This design was run with modified .lib files in place of the original ASAP7 PDK's. Gate delays, capacitances and power were changed (see the excerpt below), so these are not the results of the original ASAP7. The PDK's .lef, .gds and wire RC files are unchanged.

===== src/rtl/sim_status_pkg.sv =====
// sim_status_pkg: shared types for the simulation status reporter.
// Verdict FSM states and the reason codes reported on failure.
package sim_status_pkg;

    localparam int CNT_W_DEF = 16;

    typedef enum logic [1:0] {
        RUN  = 2'd0,
        PASS = 2'd1,
        FAIL = 2'd2
    } state_e;

    typedef enum logic [2:0] {
        NONE     = 3'd0,
        MISMATCH = 3'd1,
        TIMEOUT  = 3'd2,
        EXT_ERR  = 3'd3,
        TOO_FEW  = 3'd4,
        CNT_OVF  = 3'd5
    } fail_reason_e;

endpackage


===== src/rtl/sim_status_reporter.sv =====
// sim_status_reporter: turns self-check compare events into a sticky
// pass/fail verdict with a reason code, counters and first-mismatch capture.
module sim_status_reporter
    import sim_status_pkg::*;
#(
    parameter int DATA_W         = 32,
    parameter int MIN_CHECKS     = 1,
    parameter int TIMEOUT_CYCLES = 90,
    parameter int CNT_W          = CNT_W_DEF
) (
    input  logic              clk,
    input  logic              reset,
    input  logic              chk_valid,
    input  logic [DATA_W-1:0] chk_actual,
    input  logic [DATA_W-1:0] chk_expect,
    input  logic              chk_last,
    input  logic              err_in,
    output logic              passed,
    output logic              failed,
    output logic [2:0]        fail_reason,
    output logic [CNT_W-1:0]  chk_cnt,
    output logic [CNT_W-1:0]  cyc_cnt,
    output logic [DATA_W-1:0] mis_actual,
    output logic [DATA_W-1:0] mis_expect,
    output logic [CNT_W-1:0]  mis_index
);

    localparam logic [CNT_W-1:0] CNT_MAX = '1;
    localparam logic [CNT_W-1:0] TO_LAST = CNT_W'(TIMEOUT_CYCLES - 1);
    localparam logic [CNT_W:0]   MIN_C   = (CNT_W + 1)'(MIN_CHECKS);

    state_e           state;
    state_e           state_nxt;
    fail_reason_e     reason_nxt;
    logic [CNT_W-1:0] cnt_nxt;
    logic [CNT_W-1:0] cnt_inc;
    logic [CNT_W-1:0] cyc_nxt;
    logic             enough;
    logic             capture;

    // Saturating increment and the "enough checks" test, computed one bit wider.
    assign cnt_inc = (chk_cnt == CNT_MAX) ? chk_cnt : chk_cnt + 1'b1;
    assign enough  = ({1'b0, chk_cnt} + 1'b1) >= MIN_C;

    // Next-state, reason and counter update; priority order of RUN decisions.
    always_comb begin
        state_nxt  = state;
        reason_nxt = fail_reason_e'(fail_reason);
        cnt_nxt    = chk_cnt;
        cyc_nxt    = cyc_cnt;
        capture    = 1'b0;
        if (state == RUN) begin
            if (cyc_cnt != CNT_MAX) begin
                cyc_nxt = cyc_cnt + 1'b1;
            end
            if (err_in) begin
                state_nxt  = FAIL;
                reason_nxt = EXT_ERR;
            end else if (chk_valid && (chk_actual != chk_expect)) begin
                state_nxt  = FAIL;
                reason_nxt = MISMATCH;
                capture    = 1'b1;
            end else if (chk_valid && chk_last) begin
                cnt_nxt = cnt_inc;
                if (enough) begin
                    state_nxt = PASS;
                end else begin
                    state_nxt  = FAIL;
                    reason_nxt = TOO_FEW;
                end
            end else if (chk_valid && (chk_cnt == CNT_MAX)) begin
                state_nxt  = FAIL;
                reason_nxt = CNT_OVF;
            end else begin
                // A plain matching check still counts; it must not mask the watchdog.
                if (chk_valid) begin
                    cnt_nxt = cnt_inc;
                end
                if (cyc_cnt == TO_LAST) begin
                    state_nxt  = FAIL;
                    reason_nxt = TIMEOUT;
                end
            end
        end
    end

    // Registered state, verdict, counters and first-mismatch capture.
    always_ff @(posedge clk) begin
        if (reset) begin
            state       <= RUN;
            passed      <= 1'b0;
            failed      <= 1'b0;
            fail_reason <= NONE;
            chk_cnt     <= '0;
            cyc_cnt     <= '0;
            mis_actual  <= '0;
            mis_expect  <= '0;
            mis_index   <= '0;
        end else begin
            state       <= state_nxt;
            passed      <= (state_nxt == PASS);
            failed      <= (state_nxt == FAIL);
            fail_reason <= reason_nxt;
            chk_cnt     <= cnt_nxt;
            cyc_cnt     <= cyc_nxt;
            if (capture) begin
                mis_actual <= chk_actual;
                mis_expect <= chk_expect;
                mis_index  <= chk_cnt;
            end
        end
    end

endmodule

===== config.mk =====
export PLATFORM = asap7
export DESIGN_NAME = sim_status_reporter
export DESIGN_NICKNAME = d
export VERILOG_FILES = /design/src/rtl/sim_status_pkg.sv /design/src/rtl/sim_status_reporter.sv
export SDC_FILE = /design/constraint.sdc
export NUM_CORES = 1
export LEC_CHECK = 0
export ABC_AREA = 1
export BC_NLDM_LIB_FILES = /design/modified/asap7sc7p5t_AO_RVT_FF_nldm_211120.lib /design/modified/asap7sc7p5t_INVBUF_RVT_FF_nldm_220122.lib /design/modified/asap7sc7p5t_OA_RVT_FF_nldm_211120.lib /design/modified/asap7sc7p5t_SIMPLE_RVT_FF_nldm_211120.lib /design/modified/asap7sc7p5t_SEQ_RVT_FF_nldm_220123.lib
export BUFFER_PORTS_ARGS = -buffer_cell BUFx2_ASAP7_75t_R
export CORE_ASPECT_RATIO = 1.25
export CORE_UTILIZATION = 48
export CORNER = BC
export CTS_BUF_LIST = BUFx16f_ASAP7_75t_R
export CTS_CLUSTER_SIZE = 20
export DETAILED_ROUTE_END_ITERATION = 6
export PLACE_DENSITY_LB_ADDON = 0.3
export SLEW_MARGIN = 20
export SYNTH_ARGS = -nofsm -noshare
export SYNTH_HDL_FRONTEND = slang
export SYNTH_SLANG_ARGS = --single-unit

===== constraint.sdc =====
# times in ps, capacitances in fF
create_clock -name clk -period 560 [get_ports clk]
set_input_delay 28 -clock clk [delete_from_list [all_inputs] [get_ports clk]]
set_output_delay 28 -clock clk [all_outputs]
set_load 0.5 [all_outputs]

===== asap7_excerpts/config.mk =====
# Some lines of asap7/config.mk
# The design's config.mk overrides what is set with ?=.
export DONT_USE_CELLS          = *x1p*_ASAP7* *xp*_ASAP7*
export DONT_USE_CELLS          += SDF* ICG*
export MIN_ROUTING_LAYER       ?= M2
export MIN_CLK_ROUTING_LAYER   ?= M4
export MAX_ROUTING_LAYER       ?= M7

===== asap7_excerpts/tech.lef =====
# Some lines of asap7/lef/asap7_tech_1x_201209.lef
LAYER M1
  TYPE ROUTING ;
  DIRECTION VERTICAL ;
  PITCH 0.036 ;
  WIDTH 0.018 ;
END M1
LAYER M2
  TYPE ROUTING ;
  DIRECTION HORIZONTAL ;
  WIDTH 0.018 ;
  PITCH 0.045 0.036 ;
END M2
LAYER M3
  TYPE ROUTING ;
  DIRECTION VERTICAL ;
  PITCH 0.036 ;
  WIDTH 0.018 ;
END M3
LAYER M4
  TYPE ROUTING ;
  DIRECTION HORIZONTAL ;
  PITCH 0.048 ;
  WIDTH 0.024 ;
END M4
LAYER M5
  TYPE ROUTING ;
  DIRECTION VERTICAL ;
  PITCH 0.048 ;
  WIDTH 0.024 ;
END M5
LAYER M6
  TYPE ROUTING ;
  DIRECTION HORIZONTAL ;
  PITCH 0.064 ;
  WIDTH 0.032 ;
END M6
LAYER M7
  TYPE ROUTING ;
  DIRECTION VERTICAL ;
  PITCH 0.064 ;
  WIDTH 0.032 ;
  TYPE ROUTING ;
  DIRECTION VERTICAL ;
END M7
# Some lines of asap7/lef/asap7sc7p5t_28_R_1x_220121a.lef
SITE asap7sc7p5t
  CLASS CORE ;
  SIZE 0.054 BY 0.270 ;
END asap7sc7p5t

===== asap7_excerpts/setRC.tcl =====
# Some lines of asap7/setRC.tcl
# Resistance in kohm and capacitance in fF, per um of wire. Final timing uses extracted values instead.
set_layer_rc -layer M2 -resistance 4.62311E-02 -capacitance 1.84542E-01
set_layer_rc -layer M3 -resistance 3.63251E-02 -capacitance 1.53955E-01
set_layer_rc -layer M4 -resistance 2.03083E-02 -capacitance 1.89434E-01
set_layer_rc -layer M5 -resistance 1.93005E-02 -capacitance 1.71593E-01
set_layer_rc -layer M6 -resistance 1.18619E-02 -capacitance 1.76146E-01
set_layer_rc -layer M7 -resistance 1.25311E-02 -capacitance 1.47030E-01
set_wire_rc -signal -resistance 3.23151E-02 -capacitance 1.73323E-01
set_wire_rc -clock -resistance 5.13971E-02 -capacitance 1.44549E-01

===== asap7_excerpts/modified/cells.lib =====
/* modified .lib (not the original values) */
/* An excerpt, not the whole library; the values are the modified ones that the flow read. It holds,
   for a selection of cell families, the type with the most total area after synthesis of run 1. It
   also covers part of the worst setup path after layout of run 1. Some of that path's arcs have
   their delay table, with only the index points near the path's slews and loads. The other tables
   are samples, cut to their first index points. Units and nominal conditions, the same in each
   file, are given once. Everything else is left out. */
/* /design/modified/asap7sc7p5t_AO_RVT_FF_nldm_211120.lib (modified) */
library (asap7sc7p5t_AO_RVT_FF_nldm_211120) {
  delay_model : table_lookup;
  capacitive_load_unit (1,ff);
  leakage_power_unit : "1pW";
  time_unit : "1ps";
  voltage_unit : "1V";
  nom_voltage : 0.77;
  lu_table_template (delay_template_7x7_x1) {
    variable_1 : input_net_transition;
    variable_2 : total_output_net_capacitance;
  }
  cell (AOI21x1_ASAP7_75t_R) {
    area : 0.11664;
    leakage_power () {
      value : 60.5944;
    }
    pin (Y) {
      direction : output;
      function : "(!A1 * !B) + (!A2 * !B)";
      timing () {
        related_pin : "A1";
        timing_sense : negative_unate;
        timing_type : combinational;
        cell_rise (delay_template_7x7_x1) {
          index_1 ("5, 10, 20");
          index_2 ("0.36, 0.72, 1.44");
          values ( \
            "6.62464, 7.77485, 9.96641", \
            "7.66827, 8.94696, 11.1765", \
            "9.09613, 10.5685, 13.1971" \
          );
        }
      }
    }
    pin (A1) {
      direction : input;
      capacitance : 1.7605;
    }
    pin (A2) {
      direction : input;
      capacitance : 1.54747;
    }
    pin (B) {
      direction : input;
      capacitance : 1.7631;
    }
  }
}
/* /design/modified/asap7sc7p5t_INVBUF_RVT_FF_nldm_220122.lib (modified) */
library (asap7sc7p5t_INVBUF_RVT_FF_nldm_211120) {
  lu_table_template (delay_template_7x7_x1) {
    variable_1 : input_net_transition;
    variable_2 : total_output_net_capacitance;
  }
  cell (BUFx6f_ASAP7_75t_R) {
    area : 0.1458;
    leakage_power () {
      value : 352.256;
    }
    pin (Y) {
      direction : output;
      function : "A";
      timing () {
        related_pin : "A";
        timing_sense : positive_unate;
        timing_type : combinational;
        cell_rise (delay_template_7x7_x1) {
          index_1 ("160, 320");
          index_2 ("46.08, 92.16, 184.32");
          values ( \
            "60.6331, 85.7453, 135.964", \
            "69.3504, 94.1333, 144.473" \
          );
        }
      }
    }
    pin (A) {
      direction : input;
      capacitance : 1.78643;
    }
  }
  cell (INVx1_ASAP7_75t_R) {
    area : 0.04374;
    leakage_power () {
      value : 21.8529;
    }
    pin (Y) {
      direction : output;
      function : "!A";
    }
    pin (A) {
      direction : input;
      capacitance : 0.943528;
    }
  }
  cell (INVx4_ASAP7_75t_R) {
    area : 0.08748;
    pin (Y) {
      direction : output;
      function : "!A";
      timing () {
        related_pin : "A";
        timing_sense : negative_unate;
        timing_type : combinational;
        cell_fall (delay_template_7x7_x1) {
          index_1 ("40, 80, 160");
          index_2 ("2.88, 5.76");
          values ( \
            "9.01065, 12.8505", \
            "11.1481, 16.2154", \
            "13.3592, 20.1634" \
          );
        }
      }
    }
    pin (A) {
      direction : input;
      capacitance : 3.57875;
    }
  }
}
/* /design/modified/asap7sc7p5t_OA_RVT_FF_nldm_211120.lib (modified) */
library (asap7sc7p5t_OA_RVT_FF_nldm_211120) {
  lu_table_template (delay_template_7x7_x1) {
    variable_1 : input_net_transition;
    variable_2 : total_output_net_capacitance;
  }
  power_lut_template (power_template_7x7_x1) {
    variable_1 : input_transition_time;
    variable_2 : total_output_net_capacitance;
  }
  cell (OA21x2_ASAP7_75t_R) {
    area : 0.10206;
    leakage_power () {
      value : 119.577;
    }
    pin (Y) {
      direction : output;
      function : "(A1 * B) + (A2 * B)";
      timing () {
        related_pin : "A1";
        timing_sense : positive_unate;
        timing_type : combinational;
        cell_rise (delay_template_7x7_x1) {
          index_1 ("5, 10, 20");
          index_2 ("1.44, 2.88, 5.76");
          values ( \
            "11.6773, 13.5666, 16.803", \
            "12.7684, 14.6582, 17.892", \
            "14.8604, 16.7307, 19.9579" \
          );
        }
      }
      internal_power () {
        related_pin : "B";
        when : "(!A1 * A2)";
        rise_power (power_template_7x7_x1) {
          index_1 ("5, 10");
          index_2 ("1.44, 2.88, 5.76");
          values ( \
            "0.325017, 0.340058, 0.356819", \
            "0.316185, 0.330228, 0.34788" \
          );
        }
      }
    }
    pin (A1) {
      direction : input;
      capacitance : 0.587439;
    }
    pin (A2) {
      direction : input;
      capacitance : 0.616065;
    }
    pin (B) {
      direction : input;
      capacitance : 0.604505;
    }
  }
}
/* /design/modified/asap7sc7p5t_SIMPLE_RVT_FF_nldm_211120.lib (modified) */
library (asap7sc7p5t_SIMPLE_RVT_FF_nldm_250407) {
  lu_table_template (delay_template_7x7) {
    variable_1 : input_net_transition;
    variable_2 : total_output_net_capacitance;
  }
  power_lut_template (power_template_7x7) {
    variable_1 : input_transition_time;
    variable_2 : total_output_net_capacitance;
  }
  cell (AND2x2_ASAP7_75t_R) {
    area : 0.08748;
    cell_leakage_power : 69.456;
    leakage_power () {
      value : 69.456;
    }
    pin (Y) {
      direction : output;
      function : "(A * B)";
      timing () {
        related_pin : "A";
        timing_sense : positive_unate;
        timing_type : combinational;
        cell_rise (delay_template_7x7) {
          index_1 ("80, 160, 320");
          index_2 ("1.44, 2.88");
          values ( \
            "23.9834, 26.7172", \
            "28.0113, 30.928", \
            "31.5641, 34.8691" \
          );
        }
      }
    }
    pin (A) {
      direction : input;
      capacitance : 0.74084;
    }
    pin (B) {
      direction : input;
      capacitance : 0.755884;
    }
  }
  cell (NAND2x1_ASAP7_75t_R) {
    area : 0.08748;
    cell_leakage_power : 89.818;
    leakage_power () {
      value : 89.818;
    }
    pin (Y) {
      direction : output;
      function : "(!A) + (!B)";
      timing () {
        related_pin : "A";
        timing_sense : negative_unate;
        timing_type : combinational;
        cell_rise (delay_template_7x7) {
          index_1 ("5, 10, 20");
          index_2 ("0.72, 1.44");
          values ( \
            "6.4366, 8.09848", \
            "7.797, 9.46881", \
            "10.2043, 12.1934" \
          );
        }
      }
    }
    pin (A) {
      direction : input;
      capacitance : 1.46741;
    }
    pin (B) {
      direction : input;
      capacitance : 1.46955;
    }
  }
  cell (NOR2x1_ASAP7_75t_R) {
    area : 0.08748;
    cell_leakage_power : 44.9554;
    leakage_power () {
      value : 44.9554;
    }
    pin (Y) {
      direction : output;
      function : "(!A * !B)";
      internal_power () {
        related_pin : "B";
        rise_power (power_template_7x7) {
          index_1 ("5, 10, 20");
          index_2 ("0.72, 1.44, 2.88");
          values ( \
            "0.740127, 0.757231, 0.770988", \
            "0.72111, 0.735294, 0.753988", \
            "0.717749, 0.724946, 0.736868" \
          );
        }
      }
    }
    pin (A) {
      direction : input;
      capacitance : 1.11123;
    }
    pin (B) {
      direction : input;
      capacitance : 1.12627;
    }
  }
  cell (NOR2x2_ASAP7_75t_R) {
    area : 0.1458;
    pin (Y) {
      direction : output;
      function : "(!A * !B)";
      timing () {
        related_pin : "A";
        timing_sense : negative_unate;
        timing_type : combinational;
        cell_rise (delay_template_7x7) {
          index_1 ("5, 10, 20");
          index_2 ("2.88, 5.76, 11.52");
          values ( \
            "6.656, 9.5174, 15.1775", \
            "7.62037, 10.4992, 16.1773", \
            "9.09728, 12.2922, 18.0238" \
          );
        }
      }
    }
    pin (A) {
      direction : input;
      capacitance : 2.15048;
    }
    pin (B) {
      direction : input;
      capacitance : 2.27111;
    }
  }
  cell (OR4x1_ASAP7_75t_R) {
    area : 0.10206;
    cell_leakage_power : 92.1916;
    leakage_power () {
      value : 92.1916;
    }
    pin (Y) {
      direction : output;
      function : "(A) + (B) + (C) + (D)";
      timing () {
        related_pin : "A";
        timing_sense : positive_unate;
        timing_type : combinational;
        cell_rise (delay_template_7x7) {
          index_1 ("5, 10, 20");
          index_2 ("0.72, 1.44, 2.88");
          values ( \
            "12.8884, 15.5496, 20.5403", \
            "14.73, 17.3943, 22.3996", \
            "17.2685, 19.9859, 25.0339" \
          );
        }
      }
    }
    pin (A) {
      direction : input;
      capacitance : 0.716054;
    }
    pin (B) {
      direction : input;
      capacitance : 0.668873;
    }
    pin (C) {
      direction : input;
      capacitance : 0.667444;
    }
    pin (D) {
      direction : input;
      capacitance : 0.687183;
    }
  }
  cell (XOR2x2_ASAP7_75t_R) {
    area : 0.16038;
    cell_leakage_power : 113.558;
    leakage_power () {
      value : 113.558;
    }
    pin (Y) {
      direction : output;
      function : "(A * !B) + (!A * B)";
      timing () {
        related_pin : "A";
        timing_sense : non_unate;
        timing_type : combinational;
        cell_rise (delay_template_7x7) {
          index_1 ("5, 10, 20");
          index_2 ("1.44, 2.88, 5.76");
          values ( \
            "24.4097, 27.1416, 31.7921", \
            "25.9603, 28.6965, 33.346", \
            "28.6569, 31.3954, 36.0479" \
          );
        }
      }
    }
    pin (A) {
      direction : input;
      capacitance : 1.24478;
    }
    pin (B) {
      direction : input;
      capacitance : 1.35217;
    }
  }
}
/* /design/modified/asap7sc7p5t_SEQ_RVT_FF_nldm_220123.lib (modified) */
library (asap7sc7p5t_SEQ_RVT_FF_nldm_220123) {
  lu_table_template (delay_template_7x7) {
    variable_1 : input_net_transition;
    variable_2 : total_output_net_capacitance;
  }
  power_lut_template (passive_power_template_7x1) {
    variable_1 : input_transition_time;
  }
  cell (DFFHQNx1_ASAP7_75t_R) {
    area : 0.2916;
    leakage_power () {
      value : 103.982;
    }
    pin (QN) {
      direction : output;
      function : "IQN";
      timing () {
        related_pin : "CLK";
        timing_sense : non_unate;
        timing_type : rising_edge;
        cell_rise (delay_template_7x7) {
          index_1 ("5, 10, 20, 40");
          index_2 ("5.76, 11.52");
          values ( \
            "44.4186, 58.1427", \
            "45.76, 59.4954", \
            "47.9784, 61.7014", \
            "51.168, 64.8909" \
          );
        }
      }
    }
    pin (CLK) {
      direction : input;
      capacitance : 0.647292;
      internal_power () {
        when : "(!D * !QN)";
        fall_power (passive_power_template_7x1) {
          index_1 ("5, 10");
          values ( \
            "1.28469, 1.27432" \
          );
        }
      }
    }
    pin (D) {
      direction : input;
      capacitance : 0.770474;
    }
    ff (IQN,IQNN) {
      clocked_on : "CLK";
      next_state : "!D";
    }
  }
}

The following results are with the modified .lib, not the original.
Word level (Yosys, flattened, before mapping)
Cells that the tools add are included.
{"block": "op_classes", "n_div": 0, "mux": 20, "eq_ne": 8, "add_sub_neg": 3, "n_lt_le_gt_ge": 1, "shift": 0, "bitwise_logic": 2, "reduce_logical": 9, "n_mul": 0}
{"cell": "$mux W16", "count": 4}
{"cell": "$add A16 B1 Y16 const B", "count": 2}
{"cell": "$ne A32 B32 Y1", "count": 1}
{"cell": "$mux W3", "count": 6}
{"cell": "$add A16 B1 Y17 const B", "count": 1}
{"cell": "$ge A17 B1 Y1 const B", "count": 1}
{"cell": "$eq A16 B16 Y1 const B", "count": 1}
{"cell": "$eq A16 B7 Y1 const B", "count": 1}
{"cell": "$ne A16 B16 Y1 const B", "count": 1}
{"cell": "$mux W2", "count": 7}
{"cell": "$reduce_and A5 Y1", "count": 1}
{"cell": "$reduce_bool A5 Y1", "count": 1}
{"cell": "$ne A4 B4 Y1 const B", "count": 1}
{"cell": "$logic_and A1 B1 Y1", "count": 3}
{"cell": "$mux W1", "count": 3}
{"cell": "$reduce_and A3 Y1", "count": 1}
{"cell": "$eq A2 B1 Y1 const B", "count": 1}
{"cell": "$eq A2 B2 Y1 const B", "count": 1}
{"cell": "$logic_not A2 Y1", "count": 1}
{"cell": "$ne A2 B2 Y1 const B", "count": 1}
{"cell": "$not A1 Y1", "count": 2}
{"cell": "$reduce_and A2 Y1", "count": 1}
{"cell": "$reduce_bool A2 Y1", "count": 1}
{"block": "totals", "romBits": 0, "input_bits": 69, "register_bits": 119, "latch_bits": 0, "out_inout_bits": 117, "mem_bits_rw": 0, "memories": 0}

Depth between registers and ports, before layout
Gate-level depths: netlist of run 1.
{"block": "logic_depth", "depth_word": 8, "depth_mapped": 14}

Worst setup path after synthesis of run 1
No wires, ideal clock.
{"block": "synth_timing", "path_type": "reg-to-reg", "from": "register state[1]", "to": "register mis_actual[19]", "setup_time_ps": 12.8, "setup_slack_ps": 348.1, "required_ps": 547.2, "path_stages_with_launch": 11, "t_arrival_ps": 199.1, "cell_sequence": "DFFHQNx1 > BUFx6f > INVx4 > NOR2x2 > AND3x1 > OA21x2 > BUFx6f > BUFx12f > BUFx6f > AND2x2 > OA21x2"}
{"block": "synth_via", "elab_chain_len": 2}
{"element": "start, declared", "line": "sim_status_reporter.sv:32", "rtl": "state_e state;"}
{"element": "start signal, assigned", "line": "sim_status_reporter.sv:100", "rtl": "state <= state_nxt;"}
{"element": "$logic_not A2 Y1", "line": "sim_status_reporter.sv:52", "rtl": "if (state == RUN) begin"}
{"element": "$mux W1", "line": "sim_status_reporter.sv:52"}
{"element": "end signal, assigned", "line": "sim_status_reporter.sv:107", "rtl": "mis_actual <= chk_actual;"}
{"element": "end, declared", "line": "sim_status_reporter.sv:23", "rtl": "output logic [DATA_W-1:0] mis_actual,"}
No other way between the ends.
A chain may end at the register's enable or synchronous reset.

Worst setup path after layout of run 1
{"block": "layout_timing", "from": "register state[1]", "to": "register mis_actual[27]"}
Same word-level chain as after synthesis.

Cells and area after synthesis of run 1, for the excerpt's cell types
{"lib_cell": "DFFHQNx1", "count": 119, "area_um2": 34.700}
{"lib_cell": "NOR2x1", "count": 166, "area_um2": 14.522}
{"lib_cell": "OA21x2", "count": 87, "area_um2": 8.879}
{"lib_cell": "XOR2x2", "count": 39, "area_um2": 6.255}
{"lib_cell": "INVx1", "count": 141, "area_um2": 6.167}
{"lib_cell": "AND2x2", "count": 66, "area_um2": 5.774}
{"lib_cell": "NAND2x1", "count": 28, "area_um2": 2.449}
{"lib_cell": "AOI21x1", "count": 19, "area_um2": 2.216}
{"lib_cell": "BUFx6f", "count": 12, "area_um2": 1.750}
{"lib_cell": "NOR2x2", "count": 2, "area_um2": 0.292}
{"lib_cell": "OR4x1", "count": 2, "area_um2": 0.204}
{"lib_cell": "INVx4", "count": 1, "area_um2": 0.087}
{"lib_cell": "types not in the excerpt (11)", "count": 115, "area_um2": 13.457}
{"lib_cell": "total", "count": 797, "area_um2": 96.753}

Cell delays on the worst setup path of the routed design of run 1
With extracted wires. A load is pins plus wire; the timer also models wire resistance, so a delay can differ from the table's value at that load.
{"block": "layout_launch", "path_type": "reg-to-reg", "launch_clk_at_ps": 62.6}
{"lib_cell": "DFFHQNx1", "pins": "CLK -> QN", "edges": "rise -> rise", "wire_delay_in_ps": 0.0, "in_slew_ps": 12.0, "fanout": 6, "load_cap_fF": 10.85, "arc_delay_ps": 57.9}
{"lib_cell": "INVx4", "pins": "A -> Y", "edges": "rise -> fall", "wire_delay_in_ps": 0.9, "in_slew_ps": 63.6, "fanout": 3, "load_cap_fF": 4.20, "arc_delay_ps": 12.2}
{"lib_cell": "NOR2x2", "pins": "A -> Y", "edges": "fall -> rise", "wire_delay_in_ps": 0.3, "in_slew_ps": 17.5, "fanout": 8, "load_cap_fF": 10.01, "arc_delay_ps": 15.7}
{"lib_cell": "AND3x1", "pins": "A -> Y", "edges": "rise -> rise", "wire_delay_in_ps": 0.5, "in_slew_ps": 28.6, "fanout": 2, "load_cap_fF": 2.14, "arc_delay_ps": 26.8}
{"lib_cell": "OA21x2", "pins": "B -> Y", "edges": "rise -> rise", "wire_delay_in_ps": 0.3, "in_slew_ps": 18.9, "fanout": 55, "load_cap_fF": 64.68, "arc_delay_ps": 58.6}
{"lib_cell": "BUFx6f", "pins": "A -> Y", "edges": "rise -> rise", "wire_delay_in_ps": 31.0, "in_slew_ps": 185.9, "fanout": 43, "load_cap_fF": 53.36, "arc_delay_ps": 60.6}
{"lib_cell": "AND2x2", "pins": "A -> Y", "edges": "rise -> rise", "wire_delay_in_ps": 14.7, "in_slew_ps": 89.3, "fanout": 1, "load_cap_fF": 0.79, "arc_delay_ps": 23.2}
{"lib_cell": "OA21x2", "pins": "A1 -> Y", "edges": "rise -> rise", "wire_delay_in_ps": 0.1, "in_slew_ps": 8.4, "fanout": 1, "load_cap_fF": 0.91, "arc_delay_ps": 11.7}
{"block": "layout_path_end", "t_arrival_ps": 377.1, "required_ps": 613.9, "setup_slack_ps": 236.8}

The following results are with the modified .lib, not the original.
==> metrics, run 1 <==
Root Buffer BUFx16f; final period utilization 0.5772; diodes inserted 0; Die Wd roughly 15 um; Reg clk slew, reported paths approximately 12 ps; crit path launch type register; count of different cell masters after synthesis 23; num rows just under 60; Die H approximately 18 um; clock latency on the worst-skew pair 64 ps; Gate Count Post-Synth between 700 and 800; RSZ-0062 raised after global routing false; most used cell, CP OA21x2; first-pass GRT wire length roughly 3100 um; Layout area overhead 26.45%; Worst Path Arrival 377 ps; hold path depth 4; P_leak about 76 nW; power density over the cells around 12000 nW/um^2; R2R depth 7; largest family of logic cells by synthesized area simple AND/OR/NAND/NOR gates; final layout net count 1103; Max rail drop VDD ~3.6 mV; Syn. warnings 1; outcome finished, final reports clean; Core ar. a little under 200 sq um; TritonCTS clock tree done; crit path max fanout 55; number of buffers inserted during clock tree synthesis 17; CP peak stage delay approximately 61 ps; Remaining DRCs 0; Hold Path Origin chk_actual[0]; crit path max-delay cell type BUFx6f; most frequent cells in the layout BUFx2, NOR2x1, INVx1; die area roughly 260 sq um; DR iter-0 viols about 130; Max Cap Viol 0; total track usage 0.09085; crit end category register; reg2reg setup slack about 240 ps; Longest Clk Path Bufs 2; Remaining Overflow, GRT 0; HP Class in2reg; post-synthesis adder-cell area fraction 0; vias per cell 5.845; post-route ant nets 0; worst-path cell chain INVx4 -> NOR2x2 -> AND3x1 -> OA21x2 -> BUFx6f -> AND2x2 -> OA21x2; Post-CTS Setup Inserts 0; syn_nets 866; Clock Sink Count around 120; # IOs between 150 and 200; RR Startpoint state[1]; filler cell count between 1000 and 1500; global placement routability congestion about 0.54; final hold vios 0; relative slew slack 0.3501; vias after detailed routing between 6000 and 7000; delay-heaviest family, CP buffers and inverters; total wire length between 1500 and 2000 um; Synth Cell Area between 90 and 100 sq um; share of layout cells above drive strength 1 0.4623; post-synthesis sequential area ratio 0.3586; Reg-to-Reg End mis_actual[27]; Tmin final about 320 ps; Layout Skew approximately 5.3 ps; XOR/XNOR Fraction of Synth Area 0.06465; largest net degree at the start of global routing 66; number of buffers added on ports around 190; commonest non-fill, non-tap cell in the layout BUFx2; WP buf/inv 2; simple-gate portion of the synthesized area 0.3074; Tot Pwr between 1 and 1.5 mW; vias in the first global route around 6700; hold buffers post-CTS 65; required time worst endpoint between 600 and 700 ps; post-synthesis compound-gate area fraction 0.1641; Slew Limit Fails 0; Post-Route Utilization 0.6183; flops & latches, synth 119; starting density of the core 0.4889; classification of the worst setup path reg2reg; DR pass1 iterations 2; synthesized area per cell ~0.12 sq um; Fin Setup TNS 0 ps; post-CTS resize count 0; critical path depth in cells 7; Hold Path Sink mis_actual[0]; Setup violations, final 0; crit path launch state[1]; Worst-Margin Slew a little over 200 ps; fmax 3094 MHz; average wire per standard cell ~1.6 um; CTS H-tree depth 4; dpl hpwl between 1000 and 1500 um
## where the power goes
group / leakage, nW / switching, mW / internal (mW)
combinational: 53.2 / 0.0757 / 0.101
sequential: 13.4 / 0.0109 / 0.600
clock: 9.12 / 0.205 / 0.414
## worst register-to-register path, stage by stage (launching register included)
cell	delay, ps
DFFHQNx1	58
INVx4	13
NOR2x2	16
AND3x1	27
OA21x2	59
BUFx6f	92
AND2x2	38
OA21x2	12
## logic make-up after synthesis
kind of cell	Yosys count
buffers and inverters	181
flip-flops	119
AO/OA/AOI/OAI	147
XOR/XNOR	39
AND/OR/NAND/NOR	311
## how the worst max path moves through the flow
stage                           to  slack, ps
floorplan           mis_actual[19]        348
global placement     mis_index[11]        254
detailed placement    mis_index[9]        256
CTS                 mis_actual[15]        261
global route        mis_actual[26]        237
finish              mis_actual[27]        237
## metrics by stage
step / setup WS [ps] / hold slack, ps / area [sq um] / std cells
finish: 236.8 / 5.404 / 122.3 / 1163
CTS: 260.6 / 0.5818 / 122.3 / 1163
floorplan: 348.1 / 32.17 / 96.75 / 797
global placement: 254.2 / 37.72 / 110.4 / 1066
detailed placement: 256.2 / 36.28 / 110.4 / 1066
global route: 237.3 / 4.906 / 122.3 / 1163
## metal layers
layer | share of wire | vias to the layer above | wire [um] | global-route usage
M1 | - | 2896 | - | -
M2 | 0.39 | 3454 | 738 | 0.1941
M3 | 0.48 | 325 | 926 | 0.1835
M4 | 0.086 | 123 | 165 | 0.03346
M5 | 0.044 | 0 | 85 | 0.03335
M6 | 0 | 0 | 0 | 0
M7 | 0 | - | 0 | 0
## registers in the layout, indices dropped and copies added (netlist names)
| register | cells |
|---|---|
| fail_reason | 3 |
| state | 2 |
| passed | 1 |
| mis_actual | 32 |
| failed | 1 |
| mis_expect | 32 |
| chk_cnt | 16 |
| cyc_cnt | 16 |
| mis_index | 16 |
## Yosys cell counts
| cell type | instances | area (sq um) |
|---|---|---|
| NOR2x1 | 166 | 14.52 |
| INVx1 | 141 | 6.167 |
| DFFHQNx1 | 119 | 34.70 |
| OA21x2 | 87 | 8.879 |
| AND2x2 | 66 | 5.774 |
| OAI21x1 | 40 | 4.666 |
| XOR2x2 | 39 | 6.255 |
| NAND2x1 | 28 | 2.449 |
| NOR3x1 | 21 | 3.368 |
| AOI21x1 | 19 | 2.216 |
| BUFx2 | 19 | 1.385 |
| BUFx6f | 12 | 1.750 |
| NAND3x1 | 11 | 1.764 |
| AND3x1 | 9 | 0.7873 |
| AND4x1 | 4 | 0.4082 |
| BUFx3 | 4 | 0.3499 |
| INVx2 | 3 | 0.1750 |
| NOR2x2 | 2 | 0.2916 |
| OR2x2 | 2 | 0.1750 |
| OR4x1 | 2 | 0.2041 |
| BUFx12f | 1 | 0.2624 |
| INVx4 | 1 | 0.08748 |
| OA211x2 | 1 | 0.1166 |
## area by class of cell
| type | count | area (sq um) | share of cell area |
|---|---|---|---|
| Timing Repair Buffer | 254 | 18.75 | 0.1533 |
| Tap cell | 116 | 3.383 | 0.02765 |
| Sequential cell | 119 | 34.70 | 0.2836 |
| Multi-Input combinational cell | 497 | 51.88 | 0.4240 |
| Clock inverter | 12 | 0.7727 | 0.006316 |
| Clock buffer | 20 | 6.415 | 0.05244 |
| Inverter | 145 | 6.444 | 0.05268 |
(Power assumes the default switching activity.)
==> run 2: changes to the inputs <==
==> constraint.sdc (replaced) <==
# times in ps, capacitances in fF
create_clock -name clk -period 260 [get_ports clk]
set_input_delay 13 -clock clk [delete_from_list [all_inputs] [get_ports clk]]
set_output_delay 13 -clock clk [all_outputs]
set_load 0.5 [all_outputs]
The following results are with the modified .lib, not the original.
==> run 2 against run 1 <==
Cell area is 5.6% higher. Largest cell class unchanged. Sequential share of layout area is 1.5 points lower. Register-to-register slack worse by 200 ps. Sequential cell count stayed put. Worst hold slack worse by 0.74 ps.
==> metrics, run 2 (same netlist as run 1, synthesis figures left out) <==
outcome finished, final reports clean; # placed instances 1079; required time worst endpoint roughly 310 ps; number of buffers inserted during clock tree synthesis 17; fin cells 1242; share of layout cells above drive strength 1 0.4982; clock latency on the worst-skew pair 64 ps; Max rail drop VDD roughly 7.8 mV; average wire per standard cell ~1.6 um; power density over the cells between 20000 and 25000 nW/um^2; Post-Route Utilization 0.6527; Max Cap Viol 0; commonest non-fill, non-tap cell in the layout BUFx2; classification of the worst setup path reg2reg; largest net degree at the start of global routing 44; DR pass1 iterations 3; Clock Sink Count around 120; final hold vios 0; Worst-Margin Slew between 90 and 100 ps; worst hold margin around 4.7 ps; P_leak between 80 and 90 nW; final layout net count roughly 1200; Die H 17.87 um; Die Wd 14.70 um; dpl hpwl between 1000 and 1500 um; Reg clk slew, reported paths 11 ps; Setup violations, final 0; Fin Setup TNS 0 ps; Tot Pwr roughly 3 mW; vias in the first global route slightly above 7000; Slew Limit Fails 0; Hold Path Origin chk_expect[0]; crit end category register; crit path launch state[0]; global placement routability congestion 0.5551; vias per cell 5.831; Worst Path Arrival between 200 and 300 ps; Post-CTS Setup Inserts 0; crit path launch type register; post-route ant nets 0; DR iter-0 viols a little under 80; TritonCTS clock tree done; biggest regs mis_actual: 32 flops, mis_expect: 32 flops; crit path max fanout ~40; HP Class in2reg; vias after detailed routing about 7200; Root Buffer BUFx16f; Longest Clk Path Bufs 2; total wire length a little over 2000 um; Tmin final around 230 ps; die area roughly 260 sq um; Remaining Overflow, GRT 0; Layout Skew about 5.9 ps; starting density of the core 0.4889; placed cell area ~110 sq um; setup ws final between 30 and 40 ps; Layout area overhead 33.50%; Remaining DRCs 0; most frequent cells in the layout BUFx2, NOR2x1, INVx1; diodes inserted 0; number of buffers added on ports around 190; final non-filler cell area around 130 sq um; # IOs ~190; pre-CTS setup slack 25.50 ps; num rows 58; first-pass GRT wire length about 3300 um; fmax 4420 MHz; relative slew slack 0.7004; RR Startpoint state[0]; final period utilization 0.8702; total track usage 0.09609; RSZ-0062 raised after global routing false; Core ar. a little under 200 sq um; CTS H-tree depth 4
run 2: final timing paths:
| kind | to | slack [ps] | cells past startpoint |
|---|---|---|---|
| setup reg to reg | mis_actual[10] | 34 | 7 |
| hold / removal | mis_expect[0] | 5 | 5 |
| hold reg to reg | failed | 34 | 2 |
| setup / recovery | mis_actual[10] | 34 | 7 |
run 2: area by class of cell:
class	instances	area, sq um
Clock inverter	10	0.4957
Multi-Input combinational cell	497	51.88
Tap cell	116	3.383
Sequential cell	119	34.70
Timing Repair Buffer	334	25.53
Fill cell	1045	68.72
Clock buffer	21	6.736
Inverter	145	6.444
run 2: metal layers:
metal | wire length (um) | global-route usage | share of wire | vias to the layer above
M5 | 97 | 0.03692 | 0.048 | 0
M4 | 170 | 0.02887 | 0.084 | 113
M1 | - | - | - | 3055
M6 | 0 | 0 | 0 | 0
M3 | 999 | 0.2022 | 0.49 | 326
M7 | 0 | 0 | 0 | -
M2 | 754 | 0.2000 | 0.37 | 3748
run 2: power by group:
group	switching (mW)	leakage, nW	internal [mW]
sequential	0.0219	13.4	1.29
clock	0.419	9.40	0.922
combinational	0.175	60.0	0.245
total	0.616	82.9	2.46
run 2: worst max-delay path, cell delays in order, from the launching register on:
cell	delay, ps
DFFHQNx1	40
INVx1	20
NOR2x2	9
AND3x1	24
OA21x2	37
BUFx24	42
AND2x2	20
OA21x2	11
run 2: repair_timing:
item	in CTS	in global routing
hold endpoints to repair	74	0
gates resized for setup	0	0
hold buffers	132	0
==> run 3: changes to the inputs <==
--- a/config.mk
+++ b/config.mk
@@ -6,6 +6,7 @@
 export NUM_CORES = 1
 export LEC_CHECK = 0
 export ABC_AREA = 1
+export ABC_CLOCK_PERIOD_IN_PS = 260
 export BC_NLDM_LIB_FILES = /design/modified/asap7sc7p5t_AO_RVT_FF_nldm_211120.lib /design/modified/asap7sc7p5t_INVBUF_RVT_FF_nldm_220122.lib /design/modified/asap7sc7p5t_OA_RVT_FF_nldm_211120.lib /design/modified/asap7sc7p5t_SIMPLE_RVT_FF_nldm_211120.lib /design/modified/asap7sc7p5t_SEQ_RVT_FF_nldm_220123.lib
 export BUFFER_PORTS_ARGS = -buffer_cell BUFx2_ASAP7_75t_R
 export CORE_ASPECT_RATIO = 1.25
@@ -14,7 +15,7 @@
 export CTS_BUF_LIST = BUFx16f_ASAP7_75t_R
 export CTS_CLUSTER_SIZE = 20
 export DETAILED_ROUTE_END_ITERATION = 6
-export PLACE_DENSITY_LB_ADDON = 0.3
+export PLACE_DENSITY = 0.77
 export SLEW_MARGIN = 20
 export SYNTH_ARGS = -nofsm -noshare
 export SYNTH_HDL_FRONTEND = slang
The following results are with the modified .lib, not the original.
==> run 3 against run 2 <==
Sequential share of layout area increased by 0.32 points. Non-clock buffer count decreased by 5. Register-to-register slack about the same.
==> metrics, run 3 (same netlist as run 1, synthesis figures left out) <==
total wire length roughly 2100 um; Slew Limit Fails 0; Root Buffer BUFx16f; DR pass1 iterations 3; Comb power frac 0.138; Max rail drop VDD 7.873 mV; number of buffers added on ports ~190; num rows 58; setup ws final 34.71 ps; global placement routability congestion 0.5540; crit path launch type register; fmax around 4400 MHz; Worst Path Arrival roughly 280 ps; final period utilization 0.8665; power density over the cells roughly 23000 nW/um^2; classification of the worst setup path reg2reg; share of layout cells above drive strength 1 0.4969; Max Cap Viol 0; # placed instances about 1100; Worst-Margin Slew about 110 ps; Layout Skew 5.798 ps; final layout net count 1178; P_leak 80.46 nW; crit path max fanout 37; largest net degree at the start of global routing 56; Layout area overhead 31.95%; # IOs around 190; clock latency on the worst-skew pair approximately 64 ps; placed cell area between 100 and 150 sq um; Clock Sink Count between 100 and 150; Tot Pwr 2.995 mW; Reg clk slew, reported paths about 11 ps; RSZ-0062 raised after global routing false; die area about 260 sq um; final hold vios 0; worst-path cell chain INVx1 -> NOR2x2 -> AND3x1 -> OA21x2 -> BUFx6f -> OAI21x1 -> AOI21x1; Longest Clk Path Bufs 2; termination of the worst setup path mis_index[13]; vias in the first global route just over 7000; HP Class in2reg; Setup violations, final 0; average wire per standard cell ~1.7 um; most frequent cells in the layout BUFx2, NOR2x1, INVx1; Remaining DRCs 0; dpl hpwl about 1400 um; Multi-input gate area slightly above 50 sq um; number of buffers inserted during clock tree synthesis 17; Fin Setup TNS 0 ps; reg2reg setup slack between 30 and 40 ps; vias after detailed routing between 7000 and 8000; switch share 0.2069; CP peak stage delay 39 ps; crit path launch state[0]; sequential power share 0.439; Pint about 2.4 mW; diodes inserted 0; pre-CTS setup slack about 42 ps; CTS H-tree depth 4; vias per cell a little under 6; RR Startpoint state[0]; Clock power frac 0.423; Reg-to-Reg End mis_index[13]; Tmin final 225.3 ps; starting density of the core 0.4889; Seq. cell area roughly 35 sq um; post-route ant nets 0; crit path max-delay cell type DFFHQNx1; relative slew slack 0.6514; commonest non-fill, non-tap cell in the layout BUFx2; Post-Route Utilization 0.6452; switching power about 0.62 mW; Core ar. just under 200 sq um; crit end category register; final non-filler cell area ~130 sq um; biggest regs mis_actual: 32 flops, mis_expect: 32 flops; first-pass GRT wire length 3321 um; DR iter-0 viols 198; worst hold margin ~3.7 ps; Die Wd 14.70 um; total track usage 0.09734; filler cell count between 1000 and 1500; TritonCTS clock tree done; fin cells between 1000 and 1500; outcome finished, final reports clean; required time worst endpoint between 300 and 400 ps; Die H approximately 18 um; Remaining Overflow, GRT 0; R2R depth 7
-- run 3: per-layer routing --
| metal | track usage | wire [um] |
|---|---|---|
| M2 | 0.1965 | 739 |
| M3 | 0.2065 | 1033 |
| M4 | 0.03071 | 168 |
| M5 | 0.04034 | 111 |
| M6 | 0 | 0 |
| M7 | 0 | 0 |
-- run 3: worst min path at each step --
stage	start	endpoint	slack (ps)	cells after the start
after floorplan	chk_expect[0]	mis_expect[0]	17	2
final	chk_expect[0]	mis_expect[0]	4	5
after detailed placement	state[0]	failed	35	2
after CTS	chk_expect[0]	mis_expect[0]	0.1	5
after global placement	state[0]	failed	36	2
after global routing	chk_expect[0]	mis_expect[0]	4	5
-- run 3: what timing repair did --
action                                 CTS  global route
setup buffers                            0             0
endpoints found under the hold margin   73             0
hold buffers                           133             0
resized for setup                        0             0
-- run 3: cell type report --
cell class,instances,area share
Clock buffer,19,0.04774
Clock inverter,12,0.005254
Inverter,145,0.05048
Multi-Input combinational cell,497,0.4064
Sequential cell,119,0.2718
Tap cell,116,0.02650
Timing Repair Buffer,329,0.1919
-- run 3: critical path, delay by kind of cell, from the launching register on --
family                 cells  cell delay, ps
buffers and inverters      2              53
AO/OA/AOI/OAI              3              46
AND/OR/NAND/NOR            2              44
flip-flops                 1              39
-- run 3: power by group through the flow --
stage	registers (mW)	logic, mW	clock network [mW]
after floorplan	1.35	0.281	0
after global placement	1.35	0.357	0
after detailed placement	1.35	0.358	0
after CTS	1.31	0.413	1.28
after global routing	1.31	0.429	1.31
final	1.31	0.414	1.27
